### config.mk
export PLATFORM = ihp-sg13g2
export DESIGN_NAME = reward_packer_flat
export DESIGN_NICKNAME = d
export VERILOG_FILES = /design/src/rtl/reward_pkg.sv /design/src/rtl/reward_packer_if.sv /design/src/rtl/reward_timer.sv /design/src/rtl/reward_packer.sv /design/src/flat_wrapper.sv
export SDC_FILE = /design/constraint.sdc
export NUM_CORES = 1
export LEC_CHECK = 0
export ABC_AREA = 1
export BUFFER_PORTS_ARGS = -buffer_cell sg13g2_buf_2
export CORE_ASPECT_RATIO = 0.7
export CORE_MARGIN = 35
export CORE_UTILIZATION = 56
export CTS_CLUSTER_DIAMETER = 60
export DETAILED_ROUTE_END_ITERATION = 8
export PLACE_DENSITY_LB_ADDON = 0.2
export SLEW_MARGIN = 0
export SYNTH_ARGS = -nofsm -noshare
export SYNTH_HDL_FRONTEND = slang
export SYNTH_SLANG_ARGS = --single-unit
### constraint.sdc
create_clock -name clk -period 3.11 [get_ports clk]
set_input_delay 0.622 -clock clk [delete_from_list [all_inputs] [get_ports clk]]
set_output_delay 0.622 -clock clk [all_outputs]
set_load 0.005 [all_outputs]
### src/rtl/reward_pkg.sv
// Shared types for the reward packer: packet and FBType codes,
// FSM states, and the fixed-priority trigger pick.
package reward_pkg;

    typedef enum logic [2:0] {
        PKT_HB   = 3'd0,
        PKT_CHE  = 3'd1,
        PKT_INV  = 3'd2,
        PKT_MR   = 3'd3,
        PKT_TS   = 3'd4,
        PKT_DATA = 3'd5,
        PKT_SOS  = 3'd6
    } pkt_type_e;

    typedef enum logic [2:0] {
        FB_HB_RIP  = 3'd0,
        FB_INV_RIP = 3'd1,
        FB_MR      = 3'd2,
        FB_FWD     = 3'd3,
        FB_OWN_INV = 3'd4,
        FB_TS      = 3'd5,
        FB_SRC     = 3'd6,
        FB_NONE    = 3'd7
    } fb_type_e;

    typedef enum logic [1:0] {
        ST_IDLE = 2'd0,
        ST_PACK = 2'd1,
        ST_HOLD = 2'd2
    } state_e;

    localparam logic [63:0] BROADCAST_ID = '1;

    // Forwarding beats own traffic, which beats rippling.
    function automatic fb_type_e pick_fb(input logic [6:0] p);
        if (p[3])      return FB_FWD;
        else if (p[6]) return FB_SRC;
        else if (p[5]) return FB_TS;
        else if (p[4]) return FB_OWN_INV;
        else if (p[2]) return FB_MR;
        else if (p[1]) return FB_INV_RIP;
        else if (p[0]) return FB_HB_RIP;
        else           return FB_NONE;
    endfunction

endpackage

### src/rtl/reward_packer_if.sv
// Packet bus from the reward packer to the CSMA/TDMA transmitter.
// valid/ready handshake; fields stay stable while valid is high.
interface reward_packer_if #(
    parameter int WORD_WIDTH = 16
);
    logic [WORD_WIDTH-1:0] rSourceID;
    logic [WORD_WIDTH-1:0] rEnergyLeft;
    logic [WORD_WIDTH-1:0] rQValue;
    logic [WORD_WIDTH-1:0] rSourceHops;
    logic [WORD_WIDTH-1:0] rDestinationID;
    logic [WORD_WIDTH-1:0] rPacketType;
    logic [WORD_WIDTH-1:0] rChosenCH;
    logic [WORD_WIDTH-1:0] rHopsFromCH;
    logic                  pkt_valid;
    logic                  pkt_ready;
    logic [2:0]            fbType;

    modport master (
        output rSourceID, rEnergyLeft, rQValue, rSourceHops,
        output rDestinationID, rPacketType, rChosenCH, rHopsFromCH,
        output pkt_valid, fbType,
        input  pkt_ready
    );

    modport slave (
        input  rSourceID, rEnergyLeft, rQValue, rSourceHops,
        input  rDestinationID, rPacketType, rChosenCH, rHopsFromCH,
        input  pkt_valid, fbType,
        output pkt_ready
    );
endinterface

### src/rtl/reward_timer.sv
// Down-counting timeout: load wins over clear, counting stops at 0,
// expire_pulse flags the tick that takes the count from 1 to 0.
module reward_timer #(
    parameter int WORD_WIDTH = 16,
    parameter int LOAD       = 10
) (
    input  logic                  clk,
    input  logic                  nrst,
    input  logic                  load,
    input  logic                  tick,
    input  logic                  clr,
    output logic [WORD_WIDTH-1:0] count,
    output logic                  expire_pulse
);

    assign expire_pulse = tick & ~load & ~clr &
                          (count == WORD_WIDTH'(1));

    always_ff @(posedge clk or negedge nrst) begin
        if (!nrst) begin
            count <= '0;
        end else if (load) begin
            count <= WORD_WIDTH'(LOAD);
        end else if (clr) begin
            count <= '0;
        end else if (tick && count != '0) begin
            count <= count - WORD_WIDTH'(1);
        end
    end

endmodule

### src/rtl/reward_packer.sv
// Reward packer: latches send triggers into a pending set, picks one
// by fixed priority and presents it to the transmitter over valid/ready.
module reward_packer
    import reward_pkg::*;
#(
    parameter int WORD_WIDTH   = 16,
    parameter int MAX_INV_HOPS = 4,
    parameter int MR_TIMEOUT   = 10,
    parameter int TS_TIMEOUT   = 10,
    parameter int SINK_ID      = 0
) (
    input  logic                  clk,
    input  logic                  nrst,
    input  logic                  en,
    input  logic [2:0]            fPacketType,
    input  logic                  iAmDestination,
    input  logic                  role,
    input  logic                  sendData,
    input  logic                  tick,
    input  logic                  round_clr,
    input  logic [WORD_WIDTH-1:0] myNodeID,
    input  logic [WORD_WIDTH-1:0] hopsFromSink,
    input  logic [WORD_WIDTH-1:0] myQValue,
    input  logic [WORD_WIDTH-1:0] myEnergy,
    input  logic [WORD_WIDTH-1:0] chosenCH,
    input  logic [WORD_WIDTH-1:0] hopsFromCH,
    input  logic [WORD_WIDTH-1:0] mNodeID,
    output logic                  busy,
    reward_packer_if.master       pkt
);

    localparam logic [WORD_WIDTH-1:0] BCAST = WORD_WIDTH'(BROADCAST_ID);
    localparam logic [WORD_WIDTH-1:0] SINK  = WORD_WIDTH'(SINK_ID);

    function automatic logic [WORD_WIDTH-1:0] ext(input logic [2:0] t);
        return WORD_WIDTH'(t);
    endfunction

    state_e                state_q, state_nxt;
    logic [6:0]            pending_q, pending_nxt;
    logic [6:0]            set_vec, clr_mask;
    fb_type_e              sel, fb_q;
    logic                  hb_lock_q, inv_lock_q, role_q;
    logic                  hb_lock_eff, inv_lock_eff;
    logic                  t_hb, t_inv, t_fwd, t_own;
    logic [2:0]            fwd_type_q;
    logic                  mr_load, mr_expire, ts_load, ts_expire;
    logic                  accept;
    logic [WORD_WIDTH-1:0] mr_count;
    logic [WORD_WIDTH-1:0] ts_count_unused;

    logic [WORD_WIDTH-1:0] src_q, nrg_q, qv_q, shops_q;
    logic [WORD_WIDTH-1:0] dst_q, ptype_q, ch_q, hch_q;

    // round_clr releases the locks before this cycle's triggers look at them
    assign hb_lock_eff  = hb_lock_q & ~round_clr;
    assign inv_lock_eff = inv_lock_q & ~round_clr;

    assign t_hb  = en & (fPacketType == PKT_HB) & ~hb_lock_eff;
    assign t_inv = en & (fPacketType == PKT_INV) & ~role &
                   (hopsFromCH < WORD_WIDTH'(MAX_INV_HOPS)) &
                   ~inv_lock_eff;
    assign t_fwd = en & iAmDestination &
                   ((fPacketType == PKT_DATA) |
                    (fPacketType == PKT_SOS));
    assign t_own = role & ~role_q;

    assign accept  = (state_q == ST_HOLD) & pkt.pkt_ready;
    assign mr_load = t_inv & ((mr_count == '0) | round_clr);
    assign ts_load = accept & (fb_q == FB_OWN_INV);

    assign set_vec = {sendData, ts_expire, t_own, t_fwd,
                      mr_expire, t_inv, t_hb};

    reward_timer #(
        .WORD_WIDTH (WORD_WIDTH),
        .LOAD       (MR_TIMEOUT)
    ) u_mr_timer (
        .clk          (clk),
        .nrst         (nrst),
        .load         (mr_load),
        .tick         (tick),
        .clr          (round_clr),
        .count        (mr_count),
        .expire_pulse (mr_expire)
    );

    reward_timer #(
        .WORD_WIDTH (WORD_WIDTH),
        .LOAD       (TS_TIMEOUT)
    ) u_ts_timer (
        .clk          (clk),
        .nrst         (nrst),
        .load         (ts_load),
        .tick         (tick),
        .clr          (round_clr),
        .count        (ts_count_unused),
        .expire_pulse (ts_expire)
    );

    assign sel = pick_fb(pending_q);

    always_comb begin
        clr_mask = '0;
        if (state_q == ST_PACK) begin
            clr_mask = 7'(1) << sel;
        end
        // a trigger landing on the bit being packed survives the clear
        pending_nxt = (pending_q & ~clr_mask) | set_vec;
    end

    always_comb begin
        state_nxt = state_q;
        unique case (state_q)
            ST_IDLE: begin
                if ((pending_q | set_vec) != '0) state_nxt = ST_PACK;
            end
            ST_PACK: state_nxt = ST_HOLD;
            ST_HOLD: begin
                if (pkt.pkt_ready) begin
                    if ((pending_q | set_vec) != '0) begin
                        state_nxt = ST_PACK;
                    end else begin
                        state_nxt = ST_IDLE;
                    end
                end
            end
            default: state_nxt = ST_IDLE;
        endcase
    end

    always_ff @(posedge clk or negedge nrst) begin
        if (!nrst) begin
            state_q    <= ST_IDLE;
            pending_q  <= '0;
            hb_lock_q  <= 1'b0;
            inv_lock_q <= 1'b0;
            role_q     <= 1'b0;
            fwd_type_q <= PKT_DATA;
        end else begin
            state_q    <= state_nxt;
            pending_q  <= pending_nxt;
            hb_lock_q  <= hb_lock_eff | t_hb;
            inv_lock_q <= inv_lock_eff | t_inv;
            role_q     <= role;
            if (t_fwd && (!pending_q[3] || clr_mask[3])) begin
                fwd_type_q <= fPacketType;
            end
        end
    end

    always_ff @(posedge clk or negedge nrst) begin
        if (!nrst) begin
            src_q   <= '0;
            nrg_q   <= '0;
            qv_q    <= '0;
            shops_q <= '0;
            dst_q   <= '0;
            ptype_q <= '0;
            ch_q    <= '0;
            hch_q   <= '0;
            fb_q    <= FB_NONE;
        end else if (state_q == ST_PACK) begin
            src_q   <= myNodeID;
            nrg_q   <= myEnergy;
            qv_q    <= myQValue;
            shops_q <= hopsFromSink;
            ch_q    <= chosenCH;
            hch_q   <= '0;
            fb_q    <= sel;
            unique case (sel)
                FB_HB_RIP: begin
                    ptype_q <= ext(PKT_HB);
                    dst_q   <= SINK;
                end
                FB_INV_RIP: begin
                    ptype_q <= ext(PKT_INV);
                    dst_q   <= BCAST;
                    hch_q   <= hopsFromCH + WORD_WIDTH'(1);
                end
                FB_MR: begin
                    ptype_q <= ext(PKT_MR);
                    dst_q   <= chosenCH;
                    hch_q   <= hopsFromCH;
                end
                FB_FWD: begin
                    ptype_q <= ext(fwd_type_q);
                    dst_q   <= mNodeID;
                end
                FB_OWN_INV: begin
                    ptype_q <= ext(PKT_INV);
                    dst_q   <= BCAST;
                    ch_q    <= myNodeID;
                end
                FB_TS: begin
                    ptype_q <= ext(PKT_TS);
                    dst_q   <= BCAST;
                    ch_q    <= myNodeID;
                end
                FB_SRC: begin
                    ptype_q <= ext(PKT_DATA);
                    dst_q   <= SINK;
                end
                default: begin
                    ptype_q <= '0;
                    dst_q   <= '0;
                end
            endcase
        end else if (accept) begin
            fb_q <= FB_NONE;
        end
    end

    assign pkt.rSourceID      = src_q;
    assign pkt.rEnergyLeft    = nrg_q;
    assign pkt.rQValue        = qv_q;
    assign pkt.rSourceHops    = shops_q;
    assign pkt.rDestinationID = dst_q;
    assign pkt.rPacketType    = ptype_q;
    assign pkt.rChosenCH      = ch_q;
    assign pkt.rHopsFromCH    = hch_q;
    assign pkt.pkt_valid      = (state_q == ST_HOLD);
    assign pkt.fbType         = fb_q;
    assign busy               = (state_q != ST_IDLE);

endmodule

### src/flat_wrapper.sv
// flat-port wrapper written by rule: the top's interface ports become plain ports
module reward_packer_flat import reward_pkg::*;
#(
    parameter int WORD_WIDTH   = 16,
    parameter int MAX_INV_HOPS = 4,
    parameter int MR_TIMEOUT   = 10,
    parameter int TS_TIMEOUT   = 10,
    parameter int SINK_ID      = 0
)
  (clk, nrst, en, fPacketType, iAmDestination, role, sendData, tick, round_clr, myNodeID, hopsFromSink, myQValue, myEnergy, chosenCH, hopsFromCH, mNodeID, busy, pkt_rSourceID, pkt_rEnergyLeft, pkt_rQValue, pkt_rSourceHops, pkt_rDestinationID, pkt_rPacketType, pkt_rChosenCH, pkt_rHopsFromCH, pkt_pkt_valid, pkt_fbType, pkt_pkt_ready);
  reward_packer_if #(.WORD_WIDTH(WORD_WIDTH)) pkt_i ();
  input  logic clk;
  input  logic nrst;
  input  logic en;
  input  logic [2:0] fPacketType;
  input  logic iAmDestination;
  input  logic role;
  input  logic sendData;
  input  logic tick;
  input  logic round_clr;
  input  logic [WORD_WIDTH-1:0] myNodeID;
  input  logic [WORD_WIDTH-1:0] hopsFromSink;
  input  logic [WORD_WIDTH-1:0] myQValue;
  input  logic [WORD_WIDTH-1:0] myEnergy;
  input  logic [WORD_WIDTH-1:0] chosenCH;
  input  logic [WORD_WIDTH-1:0] hopsFromCH;
  input  logic [WORD_WIDTH-1:0] mNodeID;
  output logic busy;
  output wire logic [$bits(pkt_i.rSourceID)-1:0] pkt_rSourceID;
  output wire logic [$bits(pkt_i.rEnergyLeft)-1:0] pkt_rEnergyLeft;
  output wire logic [$bits(pkt_i.rQValue)-1:0] pkt_rQValue;
  output wire logic [$bits(pkt_i.rSourceHops)-1:0] pkt_rSourceHops;
  output wire logic [$bits(pkt_i.rDestinationID)-1:0] pkt_rDestinationID;
  output wire logic [$bits(pkt_i.rPacketType)-1:0] pkt_rPacketType;
  output wire logic [$bits(pkt_i.rChosenCH)-1:0] pkt_rChosenCH;
  output wire logic [$bits(pkt_i.rHopsFromCH)-1:0] pkt_rHopsFromCH;
  output wire logic [$bits(pkt_i.pkt_valid)-1:0] pkt_pkt_valid;
  output wire logic [$bits(pkt_i.fbType)-1:0] pkt_fbType;
  input wire logic [$bits(pkt_i.pkt_ready)-1:0] pkt_pkt_ready;
  assign pkt_rSourceID = pkt_i.rSourceID;
  assign pkt_rEnergyLeft = pkt_i.rEnergyLeft;
  assign pkt_rQValue = pkt_i.rQValue;
  assign pkt_rSourceHops = pkt_i.rSourceHops;
  assign pkt_rDestinationID = pkt_i.rDestinationID;
  assign pkt_rPacketType = pkt_i.rPacketType;
  assign pkt_rChosenCH = pkt_i.rChosenCH;
  assign pkt_rHopsFromCH = pkt_i.rHopsFromCH;
  assign pkt_pkt_valid = pkt_i.pkt_valid;
  assign pkt_fbType = pkt_i.fbType;
  assign pkt_i.pkt_ready = pkt_pkt_ready;
  reward_packer #(.WORD_WIDTH(WORD_WIDTH), .MAX_INV_HOPS(MAX_INV_HOPS), .MR_TIMEOUT(MR_TIMEOUT), .TS_TIMEOUT(TS_TIMEOUT), .SINK_ID(SINK_ID)) u_core (.clk(clk), .nrst(nrst), .en(en), .fPacketType(fPacketType), .iAmDestination(iAmDestination), .role(role), .sendData(sendData), .tick(tick), .round_clr(round_clr), .myNodeID(myNodeID), .hopsFromSink(hopsFromSink), .myQValue(myQValue), .myEnergy(myEnergy), .chosenCH(chosenCH), .hopsFromCH(hopsFromCH), .mNodeID(mNodeID), .busy(busy), .pkt(pkt_i));
endmodule
### ihp-sg13g2_excerpts/config.mk
# From ihp-sg13g2/config.mk (excerpt)
# The design's config.mk overrides what is set with ?=.
export DONT_USE_CELLS += \
sg13g2_lgcp_1 \
sg13g2_sighold \
sg13g2_slgcp_1 \
sg13g2_dfrbp_2
export CORE_MARGIN ?= 17.5
export PLACE_DENSITY ?= 0.65
export MIN_ROUTING_LAYER    ?= Metal2
export MAX_ROUTING_LAYER    ?= Metal5
### ihp-sg13g2_excerpts/tech.lef
# From ihp-sg13g2/lef/sg13g2_tech.lef (excerpt)
LAYER Metal1
  TYPE ROUTING ;
  DIRECTION HORIZONTAL ;
  PITCH 0.42 ;
  WIDTH 0.16 ;
END Metal1
LAYER Metal2
  TYPE ROUTING ;
  DIRECTION VERTICAL ;
  PITCH 0.48 ;
  WIDTH 0.20 ;
END Metal2
LAYER Metal3
  TYPE ROUTING ;
  DIRECTION HORIZONTAL ;
  PITCH 0.42 ;
  WIDTH 0.20 ;
END Metal3
LAYER Metal4
  TYPE ROUTING ;
  DIRECTION VERTICAL ;
  PITCH 0.48 ;
  WIDTH 0.20 ;
END Metal4
LAYER Metal5
  TYPE ROUTING ;
  DIRECTION HORIZONTAL ;
  PITCH 0.42 ;
  WIDTH 0.20 ;
END Metal5
# From ihp-sg13g2/lef/sg13g2_stdcell.lef (excerpt)
SITE CoreSite
  CLASS CORE ;
  SIZE 0.48 BY 3.78 ;
END CoreSite
### ihp-sg13g2_excerpts/setRC.tcl
# From ihp-sg13g2/setRC.tcl (excerpt)
# Resistance in kohm and capacitance in pF, per um of wire. Final timing uses extracted values instead.
set_layer_rc -layer Metal2 -resistance 2.53519E-03 -capacitance 1.69121E-04
set_layer_rc -layer Metal3 -resistance 1.54329E-03 -capacitance 1.82832E-04
set_layer_rc -layer Metal4 -resistance 6.31424E-04 -capacitance 1.66454E-04
set_layer_rc -layer Metal5 -resistance 6.84051E-04 -capacitance 8.57431E-05
set_wire_rc -signal -resistance 2.07259E-03 -capacitance 1.73072E-04
set_wire_rc -clock -resistance 2.48603E-03 -capacitance 1.44812E-04
### ihp-sg13g2_excerpts/cells.lib
/* An excerpt, not the whole library; the values are those that the flow read. It holds, for a
   selection of cell families, the type with the most total area after synthesis of the first run.
   Some cells of the worst setup path after synthesis of the first run are included. Delay tables
   are given for some arcs of that path, cut to the rows and columns near its slews and loads. The
   other tables are samples, cut to their first index points. Everything else is left out. */
/* ihp-sg13g2/lib/sg13g2_stdcell_typ_1p20V_25C.lib */
library (sg13g2_stdcell_typ_1p20V_25C) {
  delay_model : table_lookup;
  capacitive_load_unit (1,pf);
  leakage_power_unit : "1pW";
  time_unit : "1ns";
  voltage_unit : "1V";
  input_threshold_pct_fall : 50;
  input_threshold_pct_rise : 50;
  nom_temperature : 25;
  nom_voltage : 1.2;
  output_threshold_pct_fall : 50;
  output_threshold_pct_rise : 50;
  slew_lower_threshold_pct_fall : 20;
  slew_lower_threshold_pct_rise : 20;
  slew_upper_threshold_pct_fall : 80;
  slew_upper_threshold_pct_rise : 80;
  operating_conditions (sg13g2_stdcell_typ_1p20V_25C) {
    process : 1;
    temperature : 25;
    voltage : 1.2;
  }
  lu_table_template (TIMING_DELAY_7x7ds1) {
    variable_1 : input_net_transition;
    variable_2 : total_output_net_capacitance;
  }
  power_lut_template (passive_POWER_7x1ds1) {
    variable_1 : input_transition_time;
  }
  cell (sg13g2_dfrbpq_1) {
    area : 48.9888;
    cell_leakage_power : 510.516;
    pin (Q) {
      direction : "output";
      function : "IQ";
    }
    pin (CLK) {
      direction : "input";
      capacitance : 0.00276968;
      internal_power () {
        rise_power (passive_POWER_7x1ds1) {
          index_1 ("0.0186, 0.0966, 0.174");
          values ( \
            "0.0110468, 0.0106605, 0.0106869" \
          );
        }
      }
    }
    pin (D) {
      direction : "input";
      capacitance : 0.00141962;
    }
    pin (RESET_B) {
      direction : "input";
      capacitance : 0.00508666;
    }
    ff (IQ,IQN) {
      clear : "RESET_B'";
      clocked_on : "CLK";
      next_state : "D";
    }
  }
  cell (sg13g2_mux2_1) {
    area : 18.144;
    cell_leakage_power : 246.339;
    pin (X) {
      direction : "output";
      function : "(!S*A0)+(S*A1)";
    }
    pin (A0) {
      direction : "input";
      capacitance : 0.00278055;
    }
    pin (A1) {
      direction : "input";
      capacitance : 0.00288461;
    }
    pin (S) {
      direction : "input";
      capacitance : 0.00505031;
    }
  }
  cell (sg13g2_nand2_1) {
    area : 7.2576;
    pin (Y) {
      direction : "output";
      function : "!(A*B)";
      timing () {
        related_pin : "A";
        timing_sense : negative_unate;
        timing_type : combinational;
        cell_rise (TIMING_DELAY_7x7ds1) {
          index_1 ("0.0186, 0.0966");
          index_2 ("0.001, 0.0234");
          values ( \
            "0.022718, 0.0868603", \
            "0.0437056, 0.129513" \
          );
        }
      }
    }
    pin (A) {
      direction : "input";
      capacitance : 0.00288593;
    }
    pin (B) {
      direction : "input";
      capacitance : 0.00297812;
    }
  }
  cell (sg13g2_nand2_2) {
    area : 10.8864;
    pin (Y) {
      direction : "output";
      function : "!(A*B)";
      timing () {
        related_pin : "B";
        timing_sense : negative_unate;
        timing_type : combinational;
        cell_fall (TIMING_DELAY_7x7ds1) {
          index_1 ("0.0186, 0.0966, 0.174");
          index_2 ("0.001, 0.0468");
          values ( \
            "0.0335398, 0.133185", \
            "0.0573555, 0.170153", \
            "0.0707263, 0.201703" \
          );
        }
      }
    }
    pin (A) {
      direction : "input";
      capacitance : 0.00559162;
    }
    pin (B) {
      direction : "input";
      capacitance : 0.00571313;
    }
  }
  cell (sg13g2_nand3_1) {
    area : 9.072;
    pin (Y) {
      direction : "output";
      function : "!(A*B*C)";
      timing () {
        related_pin : "A";
        timing_sense : negative_unate;
        timing_type : combinational;
        cell_fall (TIMING_DELAY_7x7ds1) {
          index_1 ("0.0186, 0.0966, 0.174");
          index_2 ("0.001, 0.0234");
          values ( \
            "0.0439296, 0.180243", \
            "0.0694206, 0.217081", \
            "0.0856332, 0.252329" \
          );
        }
      }
      timing () {
        related_pin : "B";
        timing_sense : negative_unate;
        timing_type : combinational;
        cell_fall (TIMING_DELAY_7x7ds1) {
          index_1 ("0.0186, 0.0966, 0.174");
          index_2 ("0.001, 0.0234, 0.039");
          values ( \
            "0.0533148, 0.188643, 0.281644", \
            "0.0793009, 0.223065, 0.316535", \
            "0.0964369, 0.254611, 0.349713" \
          );
        }
      }
    }
    pin (A) {
      direction : "input";
      capacitance : 0.00287977;
    }
    pin (B) {
      direction : "input";
      capacitance : 0.00300949;
    }
    pin (C) {
      direction : "input";
      capacitance : 0.00297917;
    }
  }
  cell (sg13g2_nand4_1) {
    area : 10.8864;
    pin (Y) {
      direction : "output";
      function : "!(A*B*C*D)";
      timing () {
        related_pin : "A";
        timing_sense : negative_unate;
        timing_type : combinational;
        cell_fall (TIMING_DELAY_7x7ds1) {
          index_1 ("0.0966, 0.174");
          index_2 ("0.001, 0.0234");
          values ( \
            "0.0832838, 0.269501", \
            "0.101703, 0.302745" \
          );
        }
      }
    }
    pin (A) {
      direction : "input";
      capacitance : 0.00287103;
    }
    pin (B) {
      direction : "input";
      capacitance : 0.00301034;
    }
    pin (C) {
      direction : "input";
      capacitance : 0.00302907;
    }
    pin (D) {
      direction : "input";
      capacitance : 0.00299934;
    }
  }
  cell (sg13g2_nor3_2) {
    area : 16.3296;
    pin (Y) {
      direction : "output";
      function : "!(A+B+C)";
      timing () {
        related_pin : "C";
        timing_sense : negative_unate;
        timing_type : combinational;
        cell_rise (TIMING_DELAY_7x7ds1) {
          index_1 ("0.0186, 0.0966, 0.174, 0.3294");
          index_2 ("0.001, 0.0468");
          values ( \
            "0.0462979, 0.253526", \
            "0.0695274, 0.282839", \
            "0.0837911, 0.313448", \
            "0.103388, 0.372808" \
          );
        }
      }
    }
    pin (A) {
      direction : "input";
      capacitance : 0.00575969;
    }
    pin (B) {
      direction : "input";
      capacitance : 0.0057518;
    }
    pin (C) {
      direction : "input";
      capacitance : 0.00557185;
    }
  }
  cell (sg13g2_o21ai_1) {
    area : 9.072;
    cell_leakage_power : 126.64;
    pin (Y) {
      direction : "output";
      function : "!((A1+A2)*B1)";
    }
    pin (A1) {
      direction : "input";
      capacitance : 0.00337155;
    }
    pin (A2) {
      direction : "input";
      capacitance : 0.0033406;
    }
    pin (B1) {
      direction : "input";
      capacitance : 0.00320963;
    }
  }
}
# The excerpt's cells in the synthesized netlist of the first run
[synth_cell_usage]
columns = ["lib_cell", "n", "total_area_um2"]
rows = [
  ["dfrbpq_1", 165, 8083.2],
  ["mux2_1", 64, 1161.2],
  ["o21ai_1", 73, 662.3],
  ["nand2_1", 88, 638.7],
  ["nand3_1", 23, 208.7],
  ["nand4_1", 10, 108.9],
  ["nand2_2", 9, 98.0],
  ["nor3_2", 3, 49.0],
  ["other types (23)", 358, 2972.7],
  ["all cells", 793, 13982.4],
]

# Slew, load and delay along the worst setup path after synthesis of the first run
# OpenSTA, ideal clock, no wires.
[synth_path_start]
kind = "input port to flip-flop"
input_arrival_ns = 0.6220
[synth_path_arcs]
columns = ["lib_cell", "pins", "edges", "input_slew_ns", "load_cap_pF", "arc_delay_ns"]
rows = [
  ["nand2_2", "B->Y", "rise->fall", 0.0000, 0.0165, 0.0606],
  ["nor3_2", "C->Y", "fall->rise", 0.0579, 0.0132, 0.1141],
  ["nand4_1", "A->Y", "rise->fall", 0.1224, 0.0140, 0.2000],
  ["nor3_2", "C->Y", "fall->rise", 0.1944, 0.0088, 0.1262],
  ["nand3_1", "A->Y", "rise->fall", 0.1154, 0.0137, 0.1596],
  ["nor3_2", "C->Y", "fall->rise", 0.1450, 0.0180, 0.1615],
  ["nand4_1", "A->Y", "rise->fall", 0.1613, 0.0028, 0.1150],
  ["nand2_1", "A->Y", "fall->rise", 0.0918, 0.0031, 0.0504],
  ["nand3_1", "B->Y", "rise->fall", 0.0383, 0.0028, 0.0712],
  ["nand2_1", "A->Y", "fall->rise", 0.0521, 0.0014, 0.0331],
]
[synth_path_end]
t_arrival_ns = 1.7136
required_time_ns = 2.9933
slack_ns = 1.2796

==> metrics.json, run 1 <==
{
  "logic_synthesis": {
    "synthMostInstantiatedCell": "sg13g2_dfrbpq_1",
    "synthTopCellsByCount": "sg13g2_dfrbpq_1, sg13g2_inv_1, sg13g2_nand2_1",
    "synth_seq_cells": 165,
    "post-synth-top-area-cell": "sg13g2_dfrbpq_1",
    "ys.warnings.count": 1,
    "synth_area_leaders": "sg13g2_dfrbpq_1, sg13g2_mux2_1, sg13g2_o21ai_1",
    "synth.cell_area_um2": 14000,
    "synth_cell_types": 31,
    "seq_area_frac_synth_pct": 57.8,
    "syn_area_per_cell_um2": 17.6,
    "post-synth-top-area-fraction_pct": 57.8,
    "post_synth_inst_count": 793,
    "dominantRegCellSynth": "sg13g2_dfrbpq_1"
  },
  "clock_network": {
    "insertion_delay_ns": 0.38,
    "post_cts_hold_buffer_count": 0,
    "cts.sink_count": 165,
    "ctsRootBufferMaster": "sg13g2_buf_8",
    "max-clock-path-buffers": 3,
    "post_cts_setup_buffer_count": 0,
    "tritoncts": "built",
    "post_cts_resize_count": 0,
    "cts-buffers-inserted": 49,
    "ctsHtreeMaxLevel": 5,
    "clkSlewWorstSetupHoldPaths_ns": 0.03
  },
  "placement": {
    "gp_congestion": 0.622,
    "detailed_place_hpwl_um": 29500,
    "io_buffers": 243
  },
  "flow_run": {
    "maxCapViolCount": 0
  },
  "floorplan": {
    "die_area_um2": 52300,
    "well_tap_count": 0,
    "ios": 257,
    "dieHeight_um": 202,
    "core_area_um2": 24200,
    "initial_utilization_pct": 57.7,
    "die_width_um": 259,
    "rows": 34
  },
  "cells_and_area": {
    "antennaDiodeCount": 0,
    "final_net_count": 1246,
    "layout-area-overhead-vs-synth_pct": 28.2,
    "drive_gt1_share_pct": 28.6
  },
  "grt": {
    "grt_pass1_vias": 6897,
    "globalRouteOverflowTotal": 0,
    "antenna_found_initial": 0,
    "grt_use_total_pct": 8.96,
    "wire_length_of_the_first_global_routing_pass_um": 52800,
    "grt_max_degree": 17
  },
  "power": {
    "max-vdd-ir-drop_mv": 8.85,
    "power_per_cell_area_nw_per_um2": 512,
    "totalPowerFinal_mw": 9.18,
    "p_leak_nw": 534
  },
  "setup_path": {
    "critical_path_arrival_ns": 2.19,
    "timing.critical_path.cells": "nor2_1 > inv_1 > nor2_1 > a21oi_1 > nand2_1 > nor2_1 > inv_1 > nor2_1 > buf_1 > a22oi_1 > o21ai_1",
    "critical_path.reg2reg.startpoint": "u_core.pending_q[3]",
    "required_ns": 3.35,
    "reg2reg_depth": 11,
    "timing_worst_setup_path_type": "reg2reg",
    "crit_slowest_cell": "sg13g2_nor2_1",
    "cp_common_cell": "sg13g2_nor2_1",
    "crit_path_start": "u_core.pending_q[3]",
    "worst_path_largest_cell_delay_ns": 0.35,
    "critPathMaxFanout": 8,
    "critPathLaunchType": "flop",
    "element_type_at_the_critical_path_end": "flop"
  },
  "route": {
    "route.final.wire_length_um": 36900,
    "number_of_drc_markers_in_iteration_0": 301,
    "detailroute.wirelength.metal3_um": 17900,
    "routedWlPerCell_um": 32.8,
    "postRouteAntennaNets": 0,
    "metal2Wirelength_um": 18400,
    "metal4_wirelength_um": 562,
    "drt-pass1-iter-count": 4,
    "dr_total_vias": 6554,
    "viasPerCell": 5.83,
    "drt_drc_violations_left": 0
  },
  "min_path": {
    "worstHoldStart": "u_core.fwd_type_q[2]",
    "timing.hold.worst_path_depth": 2,
    "worstHoldPathType": "reg2reg"
  },
  "sta": {
    "clock-skew-final_ns": 0.0225,
    "worst_slew_pin_slew_ns": 0.405,
    "fanout_violations": 1,
    "post-route-min-period_ns": 1.95,
    "fmax_mhz": 512,
    "layout_worst_path_cycle_share_pct": 62.8,
    "final-max-slew-violation-count": 0,
    "timing.max_slew.rel_slack_pct": 83.8,
    "setup_total_neg_slack_ns": 0,
    "setup-violations-final": 0,
    "finalHoldViolCount": 0,
    "unrepaired_setup_endpoints_after_global_routing": "false"
  },
  "run_status": {
    "status": "complete, but fails checks",
    "violated_checks": "max-fanout violations"
  }
}
==> cell families after synthesis <==
group,count (synthesis),share of synthesized area [%]
buf+inv,152,6.94
other cells,1,0.0519
compound gates,170,11.5
simple gates,227,13.9
mux,64,8.30
flops,165,57.8
xor+xnor,14,1.45
==> sequential cells by signal, indices dropped and copies added, names as in the netlist <==
register                   flops
u_core.u_mr_timer.count       16
u_core.pkt.rDestinationID     16
u_core.pkt.rPacketType         3
u_core.pkt.rHopsFromCH        16
u_core.pkt.rSourceID          16
u_core.pkt.rSourceHops        16
u_core.role_q                  1
u_core.pending_q               7
u_core.pkt.fbType              3
u_core.fwd_type_q              3
u_core.pkt.rChosenCH          16
u_core.u_ts_timer.count       16
u_core.state_q                 2
u_core.inv_lock_q              1
u_core.pkt.rQValue            16
u_core.pkt.rEnergyLeft        16
u_core.hb_lock_q               1
==> final cells by class <==
| cell class | count | area, um^2 |
|---|---|---|
| sequential | 165 | 8080 |
| fill | 1051 | 6320 |
| multi-input combinational | 475 | 4920 |
| timing repair buffer | 309 | 2690 |
| clock buffer | 49 | 1500 |
| inverter | 109 | 608 |
| tie | 13 | 94.3 |
| clock inverter | 5 | 27.2 |
==> metal layers <==
| layer | up-vias | track usage, % | share of wire (%) |
|---|---|---|---|
| Metal3 | 99 | 16.0 | 49 |
| Metal4 | 2 | 0 | 1.5 |
| Metal2 | 3026 | 20.2 | 50 |
| Metal5 | - | 0 | 0.0081 |
| Metal1 | 3427 | - | - |
==> metrics by stage <==
| step | std cells | cell area, um^2 | hold slack, ns | util [%] | setup slack (ns) |
|---|---|---|---|---|---|
| after floorplan | 805 | 14100 | 0.254 | - | 1.28 |
| after global placement | 1071 | 16400 | 0.273 | 67.6 | 1.06 |
| after detailed placement | 1071 | 16400 | 0.275 | 67.6 | 0.962 |
| after CTS | 1125 | 17900 | 0.283 | 73.9 | 1.17 |
| after global routing | 1125 | 17900 | 0.299 | 73.9 | 0.974 |
| final | 1125 | 17900 | 0.283 | 73.9 | 1.16 |
==> layout by cell type, fill, tap and decap left out <==
cell type        instances
sg13g2_a21o_1            3
sg13g2_a21oi_1          63
sg13g2_a21oi_2           1
sg13g2_a22oi_1          30
sg13g2_and2_1            2
sg13g2_and3_1            3
sg13g2_buf_1            65
sg13g2_buf_16           16
sg13g2_buf_2           244
sg13g2_buf_8            33
sg13g2_dfrbpq_1        165
sg13g2_inv_1           106
sg13g2_inv_2             8
sg13g2_mux2_1           64
sg13g2_nand2_1          88
sg13g2_nand2_2           9
sg13g2_nand2b_1         10
sg13g2_nand3_1          23
sg13g2_nand3b_1          3
sg13g2_nand4_1          10
sg13g2_nor2_1           38
sg13g2_nor2_2            7
sg13g2_nor2b_1           2
sg13g2_nor3_1           16
sg13g2_nor3_2            3
sg13g2_nor4_1           12
sg13g2_o21ai_1          73
sg13g2_or2_2             1
sg13g2_tielo            13
sg13g2_xnor2_1          11
sg13g2_xor2_1            3
==> report_power, final <==
part	internal, mW	switching, mW
registers	4.10	0.316
clock network	1.53	0.715
logic	1.18	1.34
==> worst max-delay path: cells and delay by family, from the launching register on <==
kind,cells,cell delay [ns]
buf+inv,3,0.45
compound gates,3,0.30
simple gates,5,0.86
flops,1,0.22
==> path summary, 6_finish.rpt <==
| check | endpoint | slack (ns) |
|---|---|---|
| min in group asynchronous | u_core.pkt.rSourceID[4] | 0.53 |
| max in group asynchronous | u_core.pkt.rQValue[7] | 1.68 |
| worst max register to register | u_core.pkt.rHopsFromCH[5] | 1.16 |
| worst max-delay path | u_core.pkt.rHopsFromCH[5] | 1.16 |
| worst min register to register | u_core.fwd_type_q[2] | 0.28 |
| worst min-delay path | u_core.fwd_type_q[2] | 0.28 |
Power figures use the tool's default switching activity.
==> inputs of run 2 (changes only) <==
- CORE_UTILIZATION: 56 -> 47
- clock period: 3.11 -> 1.7 ns (I/O delays scaled with it)
==> run 2 against run 1 <==
The run still ends with max-fanout violations unresolved. Largest cell class unchanged. Cell count rose by 4.1%. Highest routed layer unchanged. Utilization decreased by 10 points. Sequential power is 83% higher. Critical endpoint is now u_core.u_mr_timer.count[0].
==> metrics.json, run 2 (synthesized netlist as in run 1, its figures left out) <==
{
  "cells_and_area": {
    "multiInputGateArea": {"value": 4930, "unit": "um^2", "change": "+0.22%"},
    "postLayoutCellArea": {"value": 18300, "unit": "um^2", "change": "+2.3%"},
    "fillers": {"value": 1411, "change": "+34%"},
    "layout-area-overhead-vs-synth_pct": 31.1,
    "final_net_count": {"value": 1292, "change": "+3.7%"},
    "layout.cells.most_common_list": "sg13g2_buf_2, sg13g2_dfrbpq_1, sg13g2_inv_1, sg13g2_buf_1, sg13g2_nand2_1",
    "drive_gt1_share": {"value": 28.9, "unit": "%", "change": "+0.33 points"},
    "final_core_util": {"value": 63.7, "unit": "%", "change": "-10 points"},
    "antennaDiodeCount": {"value": 0, "change": "unchanged"},
    "seqCellArea": {"value": 8090, "unit": "um^2", "change": "about the same"},
    "final_common_cell": "sg13g2_buf_2"
  },
  "grt": {
    "globalRouteOverflowTotal": {"value": 0, "change": "unchanged"},
    "grt_use_total": {"value": 8.06, "unit": "%", "change": "-0.90 points"},
    "antenna_found_initial": {"value": 0, "change": "unchanged"},
    "grt_max_degree": {"value": 17, "change": "unchanged"},
    "wire_length_of_the_first_global_routing_pass": {"value": 53200, "unit": "um", "change": "+0.82%"},
    "grt_pass1_vias": {"value": 7158, "change": "+3.8%"}
  },
  "power": {
    "p_leak": {"value": 790, "unit": "nW", "change": "+48%"},
    "power_per_cell_area": {"value": 926, "unit": "nW/um^2", "change": "+81%"},
    "max-vdd-ir-drop": {"value": 27.8, "unit": "mV", "change": "+210%"}
  },
  "floorplan": {
    "core_area": {"value": 28800, "unit": "um^2", "change": "+19%"},
    "ios": {"value": 257, "change": "unchanged"},
    "rows": {"value": 37, "change": "+8.8%"},
    "dieHeight": {"value": 214, "unit": "um", "change": "+6.0%"},
    "die_area": {"value": 59200, "unit": "um^2", "change": "+13%"},
    "well_tap_count": {"value": 0, "change": "unchanged"},
    "die_width": {"value": 276, "unit": "um", "change": "+6.7%"},
    "initial_utilization": {"value": 48.6, "unit": "%", "change": "-9.1 points"}
  },
  "setup_path": {
    "timing_worst_setup_path_type": "reg2reg",
    "rr_endpoint": "u_core.u_mr_timer.count[0]",
    "reg2reg_depth": {"value": 17, "change": "+6"},
    "critPathMaxFanout": {"value": 7, "change": "-1"},
    "worstSetupEndpoint": "u_core.u_mr_timer.count[0]",
    "critical_path.reg2reg.startpoint": "u_core.u_mr_timer.count[3]",
    "setup.reg_to_reg.worst_slack": {"value": 0.04, "unit": "ns", "change": "-1.12 ns"},
    "crit_path_start": "u_core.u_mr_timer.count[3]",
    "critPathLaunchType": "flop",
    "element_type_at_the_critical_path_end": "flop",
    "critical_path_arrival": {"value": 1.91, "unit": "ns", "change": "-0.28 ns"},
    "required": {"value": 1.95, "unit": "ns", "change": "-1.40 ns"}
  },
  "sta": {
    "final-max-slew-violation-count": {"value": 0, "change": "unchanged"},
    "timing.max_slew.rel_slack": {"value": 84.2, "unit": "%", "change": "+0.40 points"},
    "finalHoldViolCount": {"value": 0, "change": "unchanged"},
    "clock-skew-final": {"value": 0.0115, "unit": "ns", "change": "-0.0110 ns"},
    "layout_worst_path_cycle_share": {"value": 97.7, "unit": "%", "change": "+35 points"},
    "post-route-min-period": {"value": 1.66, "unit": "ns", "change": "-0.291 ns"},
    "worst_slew_pin_slew": {"value": 0.396, "unit": "ns", "change": "-0.00994 ns"},
    "setup_total_neg_slack": {"value": 0, "unit": "ns", "change": "unchanged"},
    "setup-violations-final": {"value": 0, "change": "unchanged"},
    "fmax": {"value": 602, "unit": "MHz", "change": "+18%"},
    "fanout_violations": {"value": 1, "change": "unchanged"}
  },
  "clock_network": {
    "cts.sink_count": {"value": 165, "change": "unchanged"},
    "max-clock-path-buffers": {"value": 3, "change": "unchanged"},
    "post_cts_hold_buffer_count": {"value": 0, "change": "unchanged"},
    "ctsHtreeMaxLevel": {"value": 5, "change": "unchanged"},
    "cts-buffers-inserted": {"value": 49, "change": "unchanged"},
    "insertion_delay": {"value": 0.38, "unit": "ns", "change": "about the same"},
    "clkSlewWorstSetupHoldPaths": {"value": 0.03, "unit": "ns", "change": "about the same"},
    "tritoncts": "built",
    "ctsRootBufferMaster": "sg13g2_buf_8"
  },
  "min_path": {
    "worstHoldPathType": "in2reg",
    "timing.hold.worst_path_depth": {"value": 1, "change": "-1"}
  },
  "route": {
    "number_of_drc_markers_in_iteration_0": {"value": 459, "change": "+52%"},
    "metal4_wirelength": {"value": 827, "unit": "um", "change": "+47%"},
    "routedWlPerCell": {"value": 32.5, "unit": "um", "change": "-0.86%"},
    "metal2Wirelength": {"value": 20100, "unit": "um", "change": "+9.2%"},
    "dr_total_vias": {"value": 6863, "change": "+4.7%"},
    "drt_drc_violations_left": {"value": 0, "change": "unchanged"},
    "route.final.wire_length": {"value": 38100, "unit": "um", "change": "+3.2%"},
    "drt-pass1-iter-count": {"value": 4, "change": "unchanged"},
    "postRouteAntennaNets": {"value": 0, "change": "unchanged"},
    "viasPerCell": {"value": 5.86, "change": "+0.60%"},
    "detailroute.wirelength.metal3": {"value": 17100, "unit": "um", "change": "-4.5%"}
  },
  "flow_run": {
    "maxCapViolCount": {"value": 0, "change": "unchanged"}
  },
  "run_status": {
    "violated_checks": "max-fanout violations",
    "status": "complete, but fails checks"
  },
  "placement": {
    "placement.cell_area": {"value": 16600, "unit": "um^2", "change": "+1.5%"},
    "detailed_place_hpwl": {"value": 31500, "unit": "um", "change": "+6.7%"},
    "io_buffers": {"value": 243, "change": "unchanged"},
    "gp_congestion": {"value": 0.583, "change": "-6.2%"}
  }
}
-- run 2: worst min path at each step --
| stage | start | to | slack [ns] |
|---|---|---|---|
| 3_5_place_dp | u_core.u_ts_timer.count[15] | u_core.u_ts_timer.count[15] | 0.27 |
| 6_report | role | u_core.role_q | 0.09 |
| 4_1_cts | role | u_core.role_q | 0.07 |
| 2_1_floorplan | u_core.u_ts_timer.count[15] | u_core.u_ts_timer.count[15] | 0.25 |
| 5_1_grt | role | u_core.role_q | 0.07 |
| 3_3_place_gp | u_core.u_ts_timer.count[15] | u_core.u_ts_timer.count[15] | 0.27 |
-- run 2: what timing repair did --
action	in CTS	in global routing
gates resized for setup	0	9
setup endpoints to repair	0	17
setup buffers	0	18
-- run 2: critical path, stage by stage, from the launching register on --
cell and delay [ns]:
sg13g2_dfrbpq_1 0.20, sg13g2_nand2b_1 0.13, sg13g2_nor2_2 0.09, sg13g2_inv_2 0.05
sg13g2_nor2_2 0.08, sg13g2_nand2_2 0.07, sg13g2_nor2_2 0.09, sg13g2_nand2_2 0.08
sg13g2_nor2_2 0.09, sg13g2_inv_2 0.05, sg13g2_nor2_2 0.09, sg13g2_nand2_2 0.08
sg13g2_a21oi_2 0.10, sg13g2_nor2_2 0.10, sg13g2_buf_1 0.09, sg13g2_buf_1 0.07
sg13g2_nand3_1 0.04, sg13g2_o21ai_1 0.04
-- run 2: per-stage QoR --
step | power, mW | cells | setup WS [ns] | hold WS [ns]
after floorplan | 10.7 | 805 | 0.152 | 0.254
final | 17.0 | 1171 | 0.0391 | 0.0941
after global routing | 17.8 | 1171 | -0.0404 | 0.0691
after global placement | 12.7 | 1099 | 0.117 | 0.272
after CTS | 16.9 | 1153 | 0.00869 | 0.0739
after detailed placement | 12.8 | 1099 | 0.0348 | 0.274
-- run 2: routing by layer --
| metal | GRT usage (%) | up-vias | part of all wire [%] |
|---|---|---|---|
| Metal1 | - | 3525 | - |
| Metal2 | 19.3 | 3208 | 53 |
| Metal3 | 13.5 | 128 | 45 |
| Metal4 | 0 | 2 | 2.2 |
| Metal5 | 0 | - | 0.063 |
-- run 2: area by class of cell --
class | instances | area share, %
Clock buffer | 49 | 8.20
Sequential cell | 165 | 44.1
Multi-Input combinational cell | 475 | 26.9
Inverter | 109 | 3.33
Tie cell | 13 | 0.515
Clock inverter | 5 | 0.148
Timing Repair Buffer | 355 | 16.8
-- run 2: report_power, final --
| part | switching [mW] | total [mW] | internal [mW] |
|---|---|---|---|
| clock network | 1.30 | 4.10 | 2.80 |
| logic | 2.51 | 4.80 | 2.29 |
| registers | 0.575 | 8.09 | 7.51 |
| total | 4.38 | 17.0 | 12.6 |
==> inputs of run 3 (changes only) <==
- BUFFER_PORTS_ARGS: -buffer_cell sg13g2_buf_2 -> -buffer_cell sg13g2_buf_1
- CORE_UTILIZATION: 47 -> 56
- clock period: 1.7 -> 2.1 ns (I/O delays scaled with it)
==> run 3 against run 2 <==
The run still ends with max-fanout violations unresolved. Sequential power decreased by 19%. Maximum frequency decreased by 6.4%. Power decreased by 21%. Flip-flop and latch count unchanged. Count of clock-buffer cells in the layout unchanged. First-iteration DRC count decreased by 29%. Global-route usage increased by 0.78 points. Wire length decreased by 4.6%. Non-clock buffer count decreased by 37. Die area decreased by 12%. Cell count decreased by 3.2%.
==> metrics.json, run 3 (synthesized netlist as in run 1, its figures left out) <==
{
  "run_status": {
    "status": "complete, but fails checks",
    "violated_checks": "max-fanout violations"
  },
  "clock_network": {
    "cts.sink_count": {"value": 165, "change": "unchanged"},
    "post_cts_resize_count": {"value": 0, "change": "unchanged"},
    "ctsRootBufferMaster": "sg13g2_buf_8",
    "tritoncts": "built",
    "insertion_delay": {"value": 0.37, "unit": "ns", "change": "about the same"},
    "post_cts_hold_buffer_count": {"value": 0, "change": "unchanged"},
    "ctsHtreeMaxLevel": {"value": 5, "change": "unchanged"},
    "cts-buffers-inserted": {"value": 49, "change": "unchanged"},
    "clkSlewWorstSetupHoldPaths": {"value": 0.03, "unit": "ns", "change": "about the same"},
    "post_cts_setup_buffer_count": {"value": 0, "change": "unchanged"},
    "max-clock-path-buffers": {"value": 3, "change": "unchanged"}
  },
  "placement": {
    "gp_congestion": {"value": 0.623, "change": "+6.8%"},
    "io_buffers": {"value": 243, "change": "unchanged"},
    "detailed_place_hpwl": {"value": 29600, "unit": "um", "change": "-6.1%"},
    "placement.setup.worst_slack": {"value": 0.250, "unit": "ns", "change": "+0.216 ns"}
  },
  "floorplan": {
    "rows": {"value": 34, "change": "-8.1%"},
    "ios": {"value": 257, "change": "unchanged"},
    "dieHeight": {"value": 202, "unit": "um", "change": "-5.6%"},
    "initial_utilization": {"value": 57.7, "unit": "%", "change": "+9.1 points"},
    "die_area": {"value": 52300, "unit": "um^2", "change": "-12%"},
    "die_width": {"value": 259, "unit": "um", "change": "-6.3%"},
    "core_area": {"value": 24200, "unit": "um^2", "change": "-16%"},
    "well_tap_count": {"value": 0, "change": "unchanged"}
  },
  "route": {
    "drt-pass1-iter-count": {"value": 4, "change": "unchanged"},
    "postRouteAntennaNets": {"value": 0, "change": "unchanged"},
    "dr_total_vias": {"value": 6632, "change": "-3.4%"},
    "drt_drc_violations_left": {"value": 0, "change": "unchanged"},
    "metal4_wirelength": {"value": 531, "unit": "um", "change": "-36%"},
    "viasPerCell": {"value": 5.85, "change": "-0.21%"},
    "routedWlPerCell": {"value": 32.1, "unit": "um", "change": "-1.5%"},
    "detailroute.wirelength.metal3": {"value": 18000, "unit": "um", "change": "+5.4%"},
    "number_of_drc_markers_in_iteration_0": {"value": 328, "change": "-29%"},
    "metal2Wirelength": {"value": 17800, "unit": "um", "change": "-12%"},
    "route.final.wire_length": {"value": 36400, "unit": "um", "change": "-4.6%"}
  },
  "cells_and_area": {
    "final_net_count": {"value": 1255, "change": "-2.9%"},
    "final_common_cell": "sg13g2_buf_1",
    "drive_gt1_share": {"value": 7.32, "unit": "%", "change": "-22 points"},
    "layout.cells.most_common_list": "sg13g2_buf_1, sg13g2_dfrbpq_1, sg13g2_inv_1, sg13g2_nand2_1, sg13g2_o21ai_1",
    "layout-area-overhead-vs-synth_pct": 25.8,
    "antennaDiodeCount": {"value": 0, "change": "unchanged"}
  },
  "setup_path": {
    "critPathMaxFanout": {"value": 8, "change": "+1"},
    "setup.reg_to_reg.worst_slack": {"value": 0.33, "unit": "ns", "change": "+0.29 ns"},
    "critical_path_arrival": {"value": 2.02, "unit": "ns", "change": "+0.11 ns"},
    "critPathLaunchType": "flop",
    "required": {"value": 2.34, "unit": "ns", "change": "+0.39 ns"},
    "element_type_at_the_critical_path_end": "flop",
    "timing_worst_setup_path_type": "reg2reg"
  },
  "sta": {
    "finalHoldViolCount": {"value": 0, "change": "unchanged"},
    "post-route-min-period": {"value": 1.77, "unit": "ns", "change": "+0.113 ns"},
    "clock-skew-final": {"value": 0.0119, "unit": "ns", "change": "+0.000457 ns"},
    "layout_worst_path_cycle_share": {"value": 84.5, "unit": "%", "change": "-13 points"},
    "unrepaired_setup_endpoints_after_global_routing": "false",
    "setup-violations-final": {"value": 0, "change": "unchanged"},
    "fmax": {"value": 564, "unit": "MHz", "change": "-6.4%"},
    "final-max-slew-violation-count": {"value": 0, "change": "unchanged"},
    "timing.max_slew.rel_slack": {"value": 86.1, "unit": "%", "change": "+1.9 points"},
    "worst_slew_pin_slew": {"value": 0.347, "unit": "ns", "change": "-0.0481 ns"},
    "final.setup.worst_slack": {"value": 0.326, "unit": "ns", "change": "+0.287 ns"},
    "fanout_violations": {"value": 1, "change": "unchanged"},
    "setup_total_neg_slack": {"value": 0, "unit": "ns", "change": "unchanged"}
  },
  "power": {
    "p_leak": {"value": 536, "unit": "nW", "change": "-32%"},
    "max-vdd-ir-drop": {"value": 33.2, "unit": "mV", "change": "+19%"},
    "power_per_cell_area": {"value": 759, "unit": "nW/um^2", "change": "-18%"}
  },
  "grt": {
    "globalRouteOverflowTotal": {"value": 0, "change": "unchanged"},
    "grt_pass1_vias": {"value": 6996, "change": "-2.3%"},
    "grt_max_degree": {"value": 17, "change": "unchanged"},
    "wire_length_of_the_first_global_routing_pass": {"value": 52000, "unit": "um", "change": "-2.3%"},
    "grt_use_total": {"value": 8.84, "unit": "%", "change": "+0.78 points"},
    "antenna_found_initial": {"value": 0, "change": "unchanged"}
  },
  "flow_run": {
    "maxCapViolCount": {"value": 0, "change": "unchanged"}
  },
  "min_path": {
    "worstHoldPathType": "in2reg"
  }
}
==> run 3: cell types whose count changed in the layout (fill, tap and decap cells not counted) <==
| cell | delta |
|---|---|
| sg13g2_buf_4 | -1 |
| sg13g2_nor2_2 | -3 |
| sg13g2_dfrbpq_2 | -3 |
| sg13g2_inv_2 | -2 |
| sg13g2_nor2_1 | +3 |
| sg13g2_buf_2 | -247 |
| sg13g2_buf_1 | +211 |
| sg13g2_dfrbpq_1 | +3 |
| sg13g2_inv_1 | +2 |
==> run 3: final timing paths <==
kind                                            start                          end  cells past startpoint
setup / recovery           u_core.u_mr_timer.count[0]  u_core.u_mr_timer.count[12]                     17
hold / removal                                   role                u_core.role_q                      1
setup reg to reg           u_core.u_mr_timer.count[0]  u_core.u_mr_timer.count[12]                     17
hold reg to reg                  u_core.fwd_type_q[2]         u_core.fwd_type_q[2]                      2
max in group asynchronous                        nrst        u_core.pkt.rQValue[5]                      3
min in group asynchronous                        nrst   u_core.pkt.rSourceHops[10]                      2
==> run 3: final cells by class <==
cell class / count / area (um^2)
timing repair buffer: 318 / 2350
tie: 13 / 94.3
inverter: 109 / 608
sequential: 165 / 8080
fill: 1085 / 6650
clock inverter: 5 / 27.2
multi-input combinational: 475 / 4920
clock buffer: 49 / 1500
==> run 3: where the power goes <==
group | switching [mW] | internal, mW | total, mW
sequential | 0.450 | 6.07 | 6.52
combinational | 1.98 | 1.54 | 3.51
clock | 1.04 | 2.26 | 3.31
==> run 3: worst max-delay path: stages (launching register included) <==
cell	delay, ns
sg13g2_dfrbpq_1	0.20
sg13g2_inv_1	0.08
sg13g2_nand2_2	0.10
sg13g2_nor2_2	0.09
sg13g2_inv_2	0.06
sg13g2_nor2_2	0.07
sg13g2_nand2_2	0.08
sg13g2_nor2_2	0.08
sg13g2_nand2_2	0.07
sg13g2_nor2_2	0.06
sg13g2_inv_1	0.08
sg13g2_nor2_2	0.09
sg13g2_nand2_2	0.08
sg13g2_a21oi_2	0.11
sg13g2_nor2_2	0.11
sg13g2_inv_2	0.04
sg13g2_buf_1	0.17
sg13g2_a21oi_1	0.07
==> run 3: metal layers <==
layer / track usage (%) / share of wire, % / vias to the layer above
Metal1: - / - / 3447
Metal2: 19.7 / 49 / 3065
Metal3: 16.0 / 50 / 120
Metal4: 0 / 1.5 / 0
Metal5: 0 / 0 / -
==> run 3: metrics by stage <==
| step | hold WS [ns] | instances | total power, mW | util, % | area, um^2 |
|---|---|---|---|---|---|
| after floorplan | 0.254 | 805 | 8.63 | - | 14100 |
| after global placement | 0.268 | 1080 | 9.95 | 66.2 | 16100 |
| after detailed placement | 0.275 | 1080 | 10.0 | 66.2 | 16100 |
| after CTS | 0.195 | 1134 | 13.4 | 72.6 | 17600 |
| after global routing | 0.183 | 1134 | 14.0 | 72.6 | 17600 |
| final | 0.199 | 1134 | 13.3 | 72.6 | 17600 |
